===== config.mk =====
export PLATFORM = ihp-sg13g2
export DESIGN_NAME = booth_pp_accumulator
export DESIGN_NICKNAME = d
export VERILOG_FILES = /design/src/rtl/booth_pp_accumulator.sv
export SDC_FILE = /design/constraint.sdc
export NUM_CORES = 1
export LEC_CHECK = 0
export BUFFER_PORTS_ARGS = -buffer_cell sg13g2_buf_4
export CELL_PAD_IN_SITES_DETAIL_PLACEMENT = 0
export CELL_PAD_IN_SITES_GLOBAL_PLACEMENT = 1
export CORE_MARGIN = 35
export CORE_UTILIZATION = 35
export CTS_CLUSTER_DIAMETER = 50
export DETAILED_ROUTE_END_ITERATION = 10
export HOLD_SLACK_MARGIN = 0.05
export PLACE_DENSITY = 0.72
export SETUP_SLACK_MARGIN = 0.5
export SLEW_MARGIN = 20
export SYNTH_ARGS = -nofsm -noshare
export SYNTH_HDL_FRONTEND = slang
export SYNTH_SLANG_ARGS = --single-unit

===== constraint.sdc =====
create_clock -name clk -period 3.75 [get_ports clk]
set_input_delay 0.1875 -clock clk [delete_from_list [all_inputs] [get_ports clk]]
set_output_delay 0.1875 -clock clk [all_outputs]
set_load 0.02 [all_outputs]

===== src/rtl/booth_pp_accumulator.sv =====
// Iterative radix-4 Booth partial-product accumulator.
// Takes five registered Booth action codes plus an unsigned multiplicand and
// adds one shifted partial product per clock into a 19-bit two's-complement
// accumulator. The low 16 bits are returned over a valid/ready handshake.
module booth_pp_accumulator #(
    parameter int unsigned Y_WIDTH    = 8,
    parameter int unsigned NUM_DIGITS = 5,
    parameter int unsigned P_WIDTH    = 16
) (
    input  logic               clk,
    input  logic               rst_n,
    input  logic               in_valid,
    output logic               in_ready,
    input  logic [Y_WIDTH-1:0] y,
    input  logic [2:0]         a0,
    input  logic [2:0]         a1,
    input  logic [2:0]         a2,
    input  logic [2:0]         a3,
    input  logic [2:0]         a4,
    output logic               out_valid,
    input  logic               out_ready,
    output logic [P_WIDTH-1:0] product,
    output logic               err
);

    // Three guard bits cover the negative excursions and the 2y magnitude.
    localparam int unsigned ACC_W = P_WIDTH + 3;
    localparam int unsigned CNT_W = $clog2(NUM_DIGITS);
    localparam logic [CNT_W-1:0] LAST_DIGIT = CNT_W'(NUM_DIGITS - 1);

    typedef enum logic [1:0] {
        S_IDLE,
        S_ACC,
        S_DONE
    } state_t;

    state_t             state_q;
    logic [Y_WIDTH-1:0] y_q;
    logic [2:0]         code_q [NUM_DIGITS];
    logic [2:0]         code_in [NUM_DIGITS];
    logic [CNT_W-1:0]   cnt_q;
    logic [ACC_W-1:0]   acc_q;
    logic [ACC_W-1:0]   acc_d;
    logic               err_acc_q;
    logic               err_acc_d;

    logic               in_ready_q;
    logic               out_valid_q;
    logic [P_WIDTH-1:0] product_q;
    logic               err_q;

    logic [2:0]         code_sel;
    logic               illegal;
    logic [ACC_W-1:0]   mag;
    logic [ACC_W-1:0]   pp;

    // Gather the per-digit input codes into an indexable array.
    always_comb begin
        code_in[0] = a0;
        code_in[1] = a1;
        code_in[2] = a2;
        code_in[3] = a3;
        code_in[4] = a4;
    end

    // Select the registered action code for the digit being accumulated.
    always_comb begin
        code_sel = '0;
        for (int unsigned i = 0; i < NUM_DIGITS; i++) begin
            if (cnt_q == CNT_W'(i)) begin
                code_sel = code_q[i];
            end
        end
    end

    // Build the weighted partial product and the next accumulator value.
    always_comb begin
        illegal = code_sel[1] & code_sel[0];
        mag     = '0;
        if (!illegal) begin
            if (code_sel[1]) begin
                mag = ACC_W'(y_q) << 1;
            end else if (code_sel[0]) begin
                mag = ACC_W'(y_q);
            end
        end
        pp        = mag << {cnt_q, 1'b0};
        acc_d     = code_sel[2] ? (acc_q - pp) : (acc_q + pp);
        err_acc_d = err_acc_q | illegal;
    end

    // Control FSM with registered handshake and result outputs.
    always_ff @(posedge clk or negedge rst_n) begin
        if (!rst_n) begin
            state_q     <= S_IDLE;
            y_q         <= '0;
            cnt_q       <= '0;
            acc_q       <= '0;
            err_acc_q   <= 1'b0;
            in_ready_q  <= 1'b1;
            out_valid_q <= 1'b0;
            product_q   <= '0;
            err_q       <= 1'b0;
            for (int unsigned i = 0; i < NUM_DIGITS; i++) begin
                code_q[i] <= '0;
            end
        end else begin
            case (state_q)
                S_IDLE: begin
                    in_ready_q <= 1'b1;
                    if (in_valid) begin
                        y_q        <= y;
                        for (int unsigned i = 0; i < NUM_DIGITS; i++) begin
                            code_q[i] <= code_in[i];
                        end
                        acc_q      <= '0;
                        err_acc_q  <= 1'b0;
                        err_q      <= 1'b0;
                        cnt_q      <= '0;
                        in_ready_q <= 1'b0;
                        state_q    <= S_ACC;
                    end
                end
                S_ACC: begin
                    acc_q     <= acc_d;
                    err_acc_q <= err_acc_d;
                    if (cnt_q == LAST_DIGIT) begin
                        cnt_q   <= '0;
                        state_q <= S_DONE;
                    end else begin
                        cnt_q <= cnt_q + 1'b1;
                    end
                end
                S_DONE: begin
                    // First DONE cycle publishes the result; later cycles hold it.
                    if (!out_valid_q) begin
                        out_valid_q <= 1'b1;
                        product_q   <= acc_q[P_WIDTH-1:0];
                        err_q       <= err_acc_q;
                    end else if (out_ready) begin
                        out_valid_q <= 1'b0;
                        in_ready_q  <= 1'b1;
                        state_q     <= S_IDLE;
                    end
                end
                default: begin
                    state_q     <= S_IDLE;
                    in_ready_q  <= 1'b1;
                    out_valid_q <= 1'b0;
                end
            endcase
        end
    end

    assign in_ready  = in_ready_q;
    assign out_valid = out_valid_q;
    assign product   = product_q;
    assign err       = err_q;

endmodule

======== Word level (Yosys, flattened, before mapping) ========
Cells that the tools add are included.
word-level totals
  bits in registers ....................... 67
  output and inout port bits .............. 19
  logic and storage cells ................. 74
  input bits .............................. 27
operators by class
  add/subtract/negate cells ............... 3
  shift operators ......................... 1
  bitwise logic cells ..................... 4
  muxes and demuxes ....................... 30
  eq/ne operators ......................... 11
  reduce and logical (&&, ||, !) cells .... 11
operator list
  kind                   count
  $mux W19               2
  $pmux W19 S2           1
  $mux W3                7
  $add A19 B19 Y19       1
  $shl A19 B4 Y19        1
  $sub A19 B19 Y19       1
  $mux W9                2
  $ne A2 B2 Y1 const B   5
  $mux W2                4
  $mux W8                1
  $mux W1                7
  $eq A3 B2 Y1 const B   2
  $pmux W1 S2            3
  $pmux W2 S3            1
  $pmux W3 S2            1
  $reduce_and A2 Y1      3
  $reduce_and A3 Y1      2
  $reduce_and A4 Y1      1
  $reduce_bool A2 Y1     2
  $add A3 B1 Y3 const B  1
  $eq A3 B1 Y1 const B   1
  $eq A3 B3 Y1 const B   1
  $logic_not A3 Y1       1
  $pmux W1 S3            1
  other kinds (7)        8

======== Longest topological paths before layout ========
Gate-level depths: netlist (run 1).
  word-level depth ........................ 13
  gate-level depth with buffers ........... 23
  gate-level depth less buffers ........... 19

======== Worst setup path before layout (run 1) ========
No wires, ideal clock.
  kind .................................... reg-to-reg
  from .................................... register cnt_q[0]
  to ...................................... register acc_q[13]
  setup time .............................. 0.129 ns
  buffers on the path ..................... 2
  setup slack ............................. 0.637 ns
  clock period less this slack ............ 3.113 ns
  arrival time ............................ 2.985 ns
  data required time ...................... 3.621 ns
  stages on the path, launching flop included .. 22
  cell sequence ........................... dfrbpq_1 -> buf_8 -> mux2_1 -> mux2_1 -> a221oi_1 -> buf_2 -> a22oi_1 -> a22oi_1 -> nand4_1 -> a221oi_1 -> a21oi_2 -> o21ai_1 -> a21oi_2 -> nor4_2 -> nor4_2 -> nor4_1 -> or4_1 -> o21ai_1 -> a221oi_1 -> o21ai_1 -> a21o_1 -> a22oi_1
between the ends
  word-level cells in the longest chain between the ends .. 13
  elaborated cells on any way between the ends .. 19
  classes of those cells .................. add/sub: 2; eq/ne: 4; shift: 1; mux: 10; bitwise: 1; reduce/logical: 1
RTL lines
  element                                                      line  text
  from (decl)                                                  41    logic [CNT_W-1:0] cnt_q;
  from (signal assigned)                                       131   cnt_q <= cnt_q + 1'b1;
  $logic_not A3 Y1                                             70    if (cnt_q == CNT_W'(i)) begin
  $mux W3 (5 in a row)                                         70
  $mux W8                                                      83    end else if (code_sel[0]) begin
  $mux W9                                                      81    if (code_sel[1]) begin
  $mux W9                                                      80    if (!illegal) begin
  $shl A19 B4 Y19                                              87    pp = mag << {cnt_q, 1'b0};
  $add A19 B19 Y19 / $sub A19 B19 Y19 (equally long branches)  88    acc_d = code_sel[2] ? (acc_q - pp) : (acc_q + pp);
  $mux W19 (*)                                                 88
  $pmux W19 S2 (*)                                             108   case (state_q)
  to (signal assigned)                                         98    acc_q <= '0;
  to (signal assigned)                                         116   acc_q <= '0;
  to (signal assigned)                                         125   acc_q <= acc_d;
  to (decl)                                                    42    logic [ACC_W-1:0] acc_q;
Mark *: on every way between the ends. The rest lies on a longest branch, timed or not.
A chain may end at the register's enable or synchronous reset.

======== Worst setup path in the final report (run 1) ========
Same ends and word-level chain as after synthesis.

==> flow_summary.yaml, run 1 <==
setup_path:
  crit_chain: "buf_8 -> nand3b_1 -> a21oi_2 -> nand2b_2 -> buf_1 -> buf_2 -> a22oi_1 -> a22oi_1 -> nand4_1 -> a221oi_1 -> a21oi_2 -> o21ai_1 -> a21oi_2 -> nor4_2 -> nor4_2 -> nor4_2 -> or4_1 -> o21ai_1 -> a221oi_1 -> o21ai_1 -> a21o_1 -> a22oi_1"
  crit_type: "register to register"
  timing.rr.end: "acc_q[13]"
  r2r-start: "cnt_q[0]"
  setup.worst_path.start: "cnt_q[0]"
  reg2reg_depth: 22
  crit_end: "acc_q[13]"
  worstPathMaxFanout: 7
  rrSetupSlack_ns: 0.31
  worstPathArrival_ns: 3.60
  end_kind: "register"
  start_kind: "register"
  cpMaxStageDelayCell: "nor4_2"
  slowest_delay_ns: 0.24
  cp.required_ns: 3.92
drt:
  antenna_left: 0
  drt-pass1-iter-count: 4
  detail_route.wl_per_cell_um: 26.4
  wl_metal2_um: 9170
  via_per_inst: 6.43
  route.metal4.wl_um: 496
  wirelength_um: 18200
  drc: 0
  metal3_length_um: 8500
  vias: 4432
  drt_iter0_markers: 279
floorplanning:
  dieArea_sq_um: 50000
  die_w_um: 224
  core_sq_um: 22600
  well_tap_count: 0
  die_y_um: 224
  start_util_pct: 36.6
  ios: 46
  rows: 39
cts:
  cts_inserted_buffers: 17
  clock-sinks: 64
  clk_pin_slew_ns: 0.03
  cts_hold_buf: 0
  cts_max_level: 4
  cts_buffer_depth: 2
  root_buffer: "buf_8"
  cts_tree: "done"
  clk_latency_ns: 0.30
global_route:
  grt_max_degree: 17
  grt_pass1_vias: 4402
  antenna_found_initial: 0
  grt_overflow: 0
  track_usage_pct: 4.77
  grt_pass1_wl_um: 28700
layout:
  design_area_sq_um: 10400
  antennaDiodeCount: 0
  fin_nets: 718
  syn2layout_area_growth_pct: 25.8
  drive_gt1_share_pct: 16.8
logic_synthesis:
  yosysWarnings: 1
  yosysMostFrequentCell: "dfrbpq_1"
  syn_nets: 576
  synth_top_area_share_pct: 38.0
  netlist_area_sq_um: 8260
  yosysSeqAreaShare_pct: 38.0
  synthFlopType: "dfrbpq_1"
  ys_seq_elements: 64
  synthTopCellsByCount: "dfrbpq_1 (64), o21ai_1 (56), nand2_1 (55)"
  ys_top_cells_by_area: "dfrbpq_1 (38%), mux2_1 (10%), o21ai_1 (6.2%), nand2_1 (4.8%), a21oi_1 (3.3%)"
  syn_inst: 549
  synth_cell_types: 35
  syn_avg_cell_area_sq_um: 15.0
  yosysTopAreaCell: "dfrbpq_1"
sta:
  rsz0062_at_grt: "true"
  worst_pin_slew_ns: 0.626
  period_share_pct: 91.6
  timing.hold.ws_ns: 0.0718
  final-hold-violation-count: 0
  maxSlewViolCount: 0
  fmax_mhz: 291
  finalClockSkew_ns: 0.0106
  timing.max_slew.rel_slack_pct: 75.1
  tns_ns: 0
  fin_ws_ns: 0.314
  setup_viol: 0
  period_needed_ns: 3.44
  fanout_violations: 1
placed_design:
  pre_cts_slack_ns: 0.0304
  portBuffers: 45
  placed_area_sq_um: 8890
  dp_hpwl_um: 13700
  globalplace.congestion: 0.501
flow_run:
  cap_violations: 0
run_status:
  violations: "max-fanout violations"
  outcome: "finished, violations left"
min_path:
  hp-class: "input port to register"
-- area by class of cell --
cell class | instances | area (sq um)
Clock buffer | 17 | 749
Timing Repair Buffer | 163 | 1620
Sequential cell | 64 | 3140
Inverter | 27 | 147
Multi-Input combinational cell | 418 | 4740
Fill cell | 1374 | 12200
-- state kept, by name (all words and copies together) (netlist names) --
| signal | flops |
|---|---|
| acc_q | 16 |
| cnt_q | 3 |
| code_q | 15 |
| err | 1 |
| err_acc_q | 1 |
| in_ready | 1 |
| out_valid | 1 |
| product | 16 |
| state_q | 2 |
| y_q | 8 |
-- timing repair --
action / 4_1_cts / 5_1_grt
setup buffers: 52 / 17
gates resized for setup: 30 / 10
pin swaps: 43 / 34
setup endpoints to repair: 6 / 7
-- critical path: cells and delay by family, from the launching register on --
family | cells | cell delay, ns
DFF | 1 | 0.23
AOI/OAI and AO/OA | 12 | 1.66
buffers and inverters | 3 | 0.31
and+or+nand+nor | 7 | 1.10
-- placed cells by master, fill, tap and decap left out, types with 10 or more instances in the layout --
| cell type | count |
|---|---|
| a21oi_1 | 23 |
| a221oi_1 | 13 |
| a22oi_1 | 17 |
| and2_1 | 13 |
| and3_1 | 10 |
| buf_1 | 102 |
| buf_16 | 16 |
| buf_4 | 49 |
| dfrbpq_1 | 61 |
| inv_1 | 27 |
| mux2_1 | 45 |
| nand2_1 | 54 |
| nand2b_1 | 11 |
| nand3_1 | 29 |
| nand4_1 | 10 |
| nor2_1 | 24 |
| nor4_2 | 12 |
| o21ai_1 | 56 |
| xnor2_1 | 12 |
| xor2_1 | 12 |
-- cells by family after synthesis --
family | Yosys count | synth area share (%)
AND/OR/NAND/NOR | 220 | 25.1
flip-flops | 64 | 38.0
multiplexers | 47 | 10.6
buffers and inverters | 67 | 6.44
XOR/XNOR | 24 | 4.22
AO/OA/AOI/OAI | 127 | 15.7
-- routing by layer --
metal	share of wire, %	GRT usage (%)
Metal4	2.7	0
Metal5	0.20	0
Metal3	47	8.10
Metal2	50	11.3
-- through the flow --
stage,utilization (%),instances
after floorplan,-,549
after global placement,39.4,603
after detailed placement,39.4,603
after CTS,45.2,672
after global routing,46.0,689
final,46.0,689
-- worst min-delay path by stage --
| stage | startpoint | to | cells after the start | slack [ns] |
|---|---|---|---|---|
| floorplan | acc_q[4] | acc_q[4] | 1 | 0.27 |
| global placement | product[6] | product[6] | 2 | 0.28 |
| detailed placement | product[15] | product[15] | 2 | 0.28 |
| CTS | y[0] | y_q[0] | 3 | 0.06 |
| global route | rst_n | acc_q[13] | 1 | 0.06 |
| finish | y[0] | y_q[0] | 3 | 0.07 |
Power of run 1 is not shown: default switching activity piles up to over one toggle a cycle in this logic, so the estimate is an artifact.
==> inputs of run 2 (changes only) <==
CORE_MARGIN = 20   (was 35)
==> flow_summary.yaml, run 2 (same netlist as run 1, synthesis figures left out) <==
run_status:
  outcome: "finished, violations left"
  violations: "max-fanout violations"
setup_path:
  critPathTopFamily: "buffers and inverters"
  crit_type: "register to register"
  start_kind: "register"
  crit_cells: 40
  slowest_delay_ns: 0.21
  reg2reg_depth: 40
  end_kind: "register"
  worstPathMaxFanout: 7
  cpMaxStageDelayCell: "dfrbpq_2"
  cp.required_ns: 3.91
  worst_path_most_repeated_cell: "buf_1"
  worstPathArrival_ns: 3.78
  path_buf_inv: 29
sta:
  period_share_pct: 96.5
  period_needed_ns: 3.62
  finalClockSkew_ns: 0.00867
  fanout_violations: 1
  timing.max_slew.rel_slack_pct: 78.5
  fmax_mhz: 276
  fin_ws_ns: 0.133
  maxSlewViolCount: 0
  final-hold-violation-count: 0
  worst_pin_slew_ns: 0.539
  tns_ns: 0
  setup_viol: 0
  rsz0062_at_grt: "true"
min_path:
  hp-class: "input port to register"
  worstHoldPathCells: 2
layout:
  antennaDiodeCount: 0
  design_area_sq_um: 10600
  final_cell_mix: "buf_1 (124), dfrbpq_1 (61), o21ai_1 (56)"
  layout_commonest_cell: "buf_1"
  drive_gt1_share_pct: 17.2
  fin_nets: 746
  syn2layout_area_growth_pct: 28.3
  layoutNonFillerInstCount: 717
floorplanning:
  start_util_pct: 36.6
  dieArea_sq_um: 37500
  rows: 39
  die_w_um: 194
  core_sq_um: 22600
  well_tap_count: 0
  die_y_um: 194
  ios: 46
cts:
  clk_latency_ns: 0.29
  clock-sinks: 64
  cts_inserted_buffers: 17
  cts_buffer_depth: 2
  clk_pin_slew_ns: 0.03
  root_buffer: "buf_8"
  cts_tree: "done"
  cts_max_level: 4
global_route:
  grt_overflow: 0
  grt_max_degree: 17
  grt_pass1_vias: 4525
  track_usage_pct: 6.43
  grt_pass1_wl_um: 28200
  antenna_found_initial: 0
placed_design:
  dp_hpwl_um: 12800
  portBuffers: 45
  pre_cts_slack_ns: 0.114
  globalplace.congestion: 0.505
  placed_area_sq_um: 8910
  dp.cells: 606
drt:
  vias: 4557
  drt_iter0_markers: 267
  via_per_inst: 6.36
  antenna_left: 0
  detail_route.wl_per_cell_um: 24.4
  drc: 0
  wirelength_um: 17500
  drt-pass1-iter-count: 4
flow_run:
  cap_violations: 0
-- run 2: final timing paths --
check	startpoint	end	slack, ns
max	cnt_q[0]	acc_q[3]	0.13
min	a4[1]	code_q[1]	0.09
max reg2reg	cnt_q[0]	acc_q[3]	0.13
min reg2reg	product[6]	product[6]	0.28
max in group asynchronous	rst_n	cnt_q[2]	2.83
min in group asynchronous	rst_n	product[13]	0.10
-- run 2: timing repair --
| item | CTS | global route |
|---|---|---|
| pin swaps | 42 | 20 |
| resized for setup | 33 | 13 |
| endpoints found under the hold margin | 1 | 0 |
| setup buffers | 74 | 19 |
| endpoints found under the setup margin | 6 | 8 |
| hold buffers | 1 | 0 |
-- run 2: cell type report --
class / instances / area [sq um]
Clock buffer: 17 / 749
Multi-Input combinational cell: 418 / 4750
Fill cell: 1319 / 12000
Inverter: 27 / 147
Timing Repair Buffer: 191 / 1810
Sequential cell: 64 / 3140
-- run 2: per-layer routing --
metal	global-route usage (%)	vias to the layer above	share of wire [%]	routed length (um)
Metal3	10.6	125	46	8000
Metal4	0.0480	3	4.1	718
Metal5	0	-	0.091	16
Metal1	-	2348	-	-
Metal2	15.5	2081	50	8770
-- run 2: stage by stage --
step                hold slack [ns]  util (%)
floorplan                     0.270         -
global placement              0.275      39.5
detailed placement            0.279      39.5
CTS                          0.0652      46.1
global route                 0.0584      46.9
finish                       0.0860      46.9
Power of run 2 is left out for the same reason.
==> inputs of run 3 (changes only) <==
==> constraint.sdc (replaced) <==
create_clock -name clk -period 3.75 [get_ports clk]
set_input_delay 0.375 -clock clk [delete_from_list [all_inputs] [get_ports clk]]
set_output_delay 0.375 -clock clk [all_outputs]
set_load 0.02 [all_outputs]
==> flow_summary.yaml, run 3 (same netlist as run 1, synthesis figures left out) <==
setup_path:
  slowest_delay_ns: 0.21
  r2r-start: "cnt_q[0]"
  critPathTopFamily: "buffers and inverters"
  rrSetupSlack_ns: 0.14
  end_kind: "register"
  worst_path_most_repeated_cell: "buf_1"
  cpMaxStageDelayCell: "dfrbpq_2"
  timing.rr.end: "acc_q[3]"
  worstPathArrival_ns: 3.77
  reg2reg_depth: 40
  crit_type: "register to register"
  start_kind: "register"
  path_buf_inv: 29
  cp.required_ns: 3.92
  worstPathMaxFanout: 7
placed_design:
  globalplace.congestion: 0.505
  portBuffers: 45
  dp_hpwl_um: 12800
  pre_cts_slack_ns: 0.114
sta:
  setup_viol: 0
  worst_pin_slew_ns: 0.534
  finalClockSkew_ns: 0.0126
  rsz0062_at_grt: "true"
  period_share_pct: 96.2
  fin_ws_ns: 0.144
  fmax_mhz: 277
  timing.max_slew.rel_slack_pct: 78.7
  final-hold-violation-count: 0
  fanout_violations: 1
  tns_ns: 0
  period_needed_ns: 3.61
  maxSlewViolCount: 0
global_route:
  grt_pass1_wl_um: 28200
  track_usage_pct: 6.43
  grt_max_degree: 17
  grt_overflow: 0
  grt_pass1_vias: 4525
  antenna_found_initial: 0
layout:
  syn2layout_area_growth_pct: 28.1
  layout_commonest_cell: "buf_1"
  fillers: 1321
  fin_nets: 745
  multi_input_area_sq_um: 4750
  final_cell_mix: "buf_1 (124), dfrbpq_1 (61), o21ai_1 (56)"
  drive_gt1_share_pct: 17.2
  antennaDiodeCount: 0
  regArea_sq_um: 3140
  fin_util_pct: 46.9
cts:
  cts_inserted_buffers: 17
  cts_max_level: 4
  clock-sinks: 64
  cts_tree: "done"
  cts_buffer_depth: 2
  clk_latency_ns: 0.30
  root_buffer: "buf_8"
  clk_pin_slew_ns: 0.03
  cts_hold_buf: 0
drt:
  metal3_length_um: 8060
  drt_iter0_markers: 269
  vias: 4550
  via_per_inst: 6.35
  wl_metal2_um: 8650
  wirelength_um: 17500
  detail_route.wl_per_cell_um: 24.5
  drc: 0
  route.metal4.wl_um: 802
  antenna_left: 0
  drt-pass1-iter-count: 4
floorplanning:
  ios: 46
  dieArea_sq_um: 37500
  die_y_um: 194
  rows: 39
  core_sq_um: 22600
  die_w_um: 194
  well_tap_count: 0
  start_util_pct: 36.6
flow_run:
  cap_violations: 0
min_path:
  worstHoldPathCells: 3
  min_to: "y_q[0]"
  hp-class: "input port to register"
  min_from: "y[0]"
run_status:
  outcome: "finished, violations left"
  violations: "max-fanout violations"
[run 3: stage by stage]
step	cells	area, sq um	hold slack, ns
2_1_floorplan	549	8260	0.270
3_3_place_gp	606	8910	0.275
4_1_cts	697	10400	0.220
5_1_grt	716	10600	0.243
3_5_place_dp	606	8910	0.279
6_report	716	10600	0.245
[run 3: what timing repair did]
| item | in CTS | in global routing |
|---|---|---|
| endpoints found under the setup margin | 6 | 8 |
| setup buffers | 74 | 19 |
| pin swaps | 42 | 20 |
| gates cloned | 0 | 0 |
| gates resized for setup | 33 | 13 |
[run 3: worst register-to-register path, delay by kind of cell (launching register included)]
| family | cells | stage delay, ns |
|---|---|---|
| buf+inv | 29 | 2.18 |
| simple gates | 5 | 0.48 |
| compound gates | 3 | 0.25 |
| xor+xnor | 3 | 0.39 |
| flops | 1 | 0.21 |
[run 3: per-layer routing]
metal	GRT usage [%]	vias up	part of all wire (%)
Metal2	15.5	2079	49
Metal5	0	-	0
Metal3	10.6	127	46
Metal4	0.0480	0	4.6
Metal1	-	2344	-
[run 3: how the worst max path moves through the flow]
stage	start	end	cells after the start
2_1_floorplan	cnt_q[0]	acc_q[13]	21
3_3_place_gp	cnt_q[1]	acc_q[14]	22
3_5_place_dp	cnt_q[1]	acc_q[15]	21
4_1_cts	cnt_q[0]	acc_q[15]	21
5_1_grt	cnt_q[0]	acc_q[3]	38
6_report	cnt_q[0]	acc_q[3]	40
[run 3: final cells by class]
type	instances	share of cell area, %
clock buffer	17	7.08
inverter	27	1.39
sequential	64	29.7
timing repair buffer	190	17.0
multi-input combinational	418	44.9
Power of run 3 is left out for the same reason.
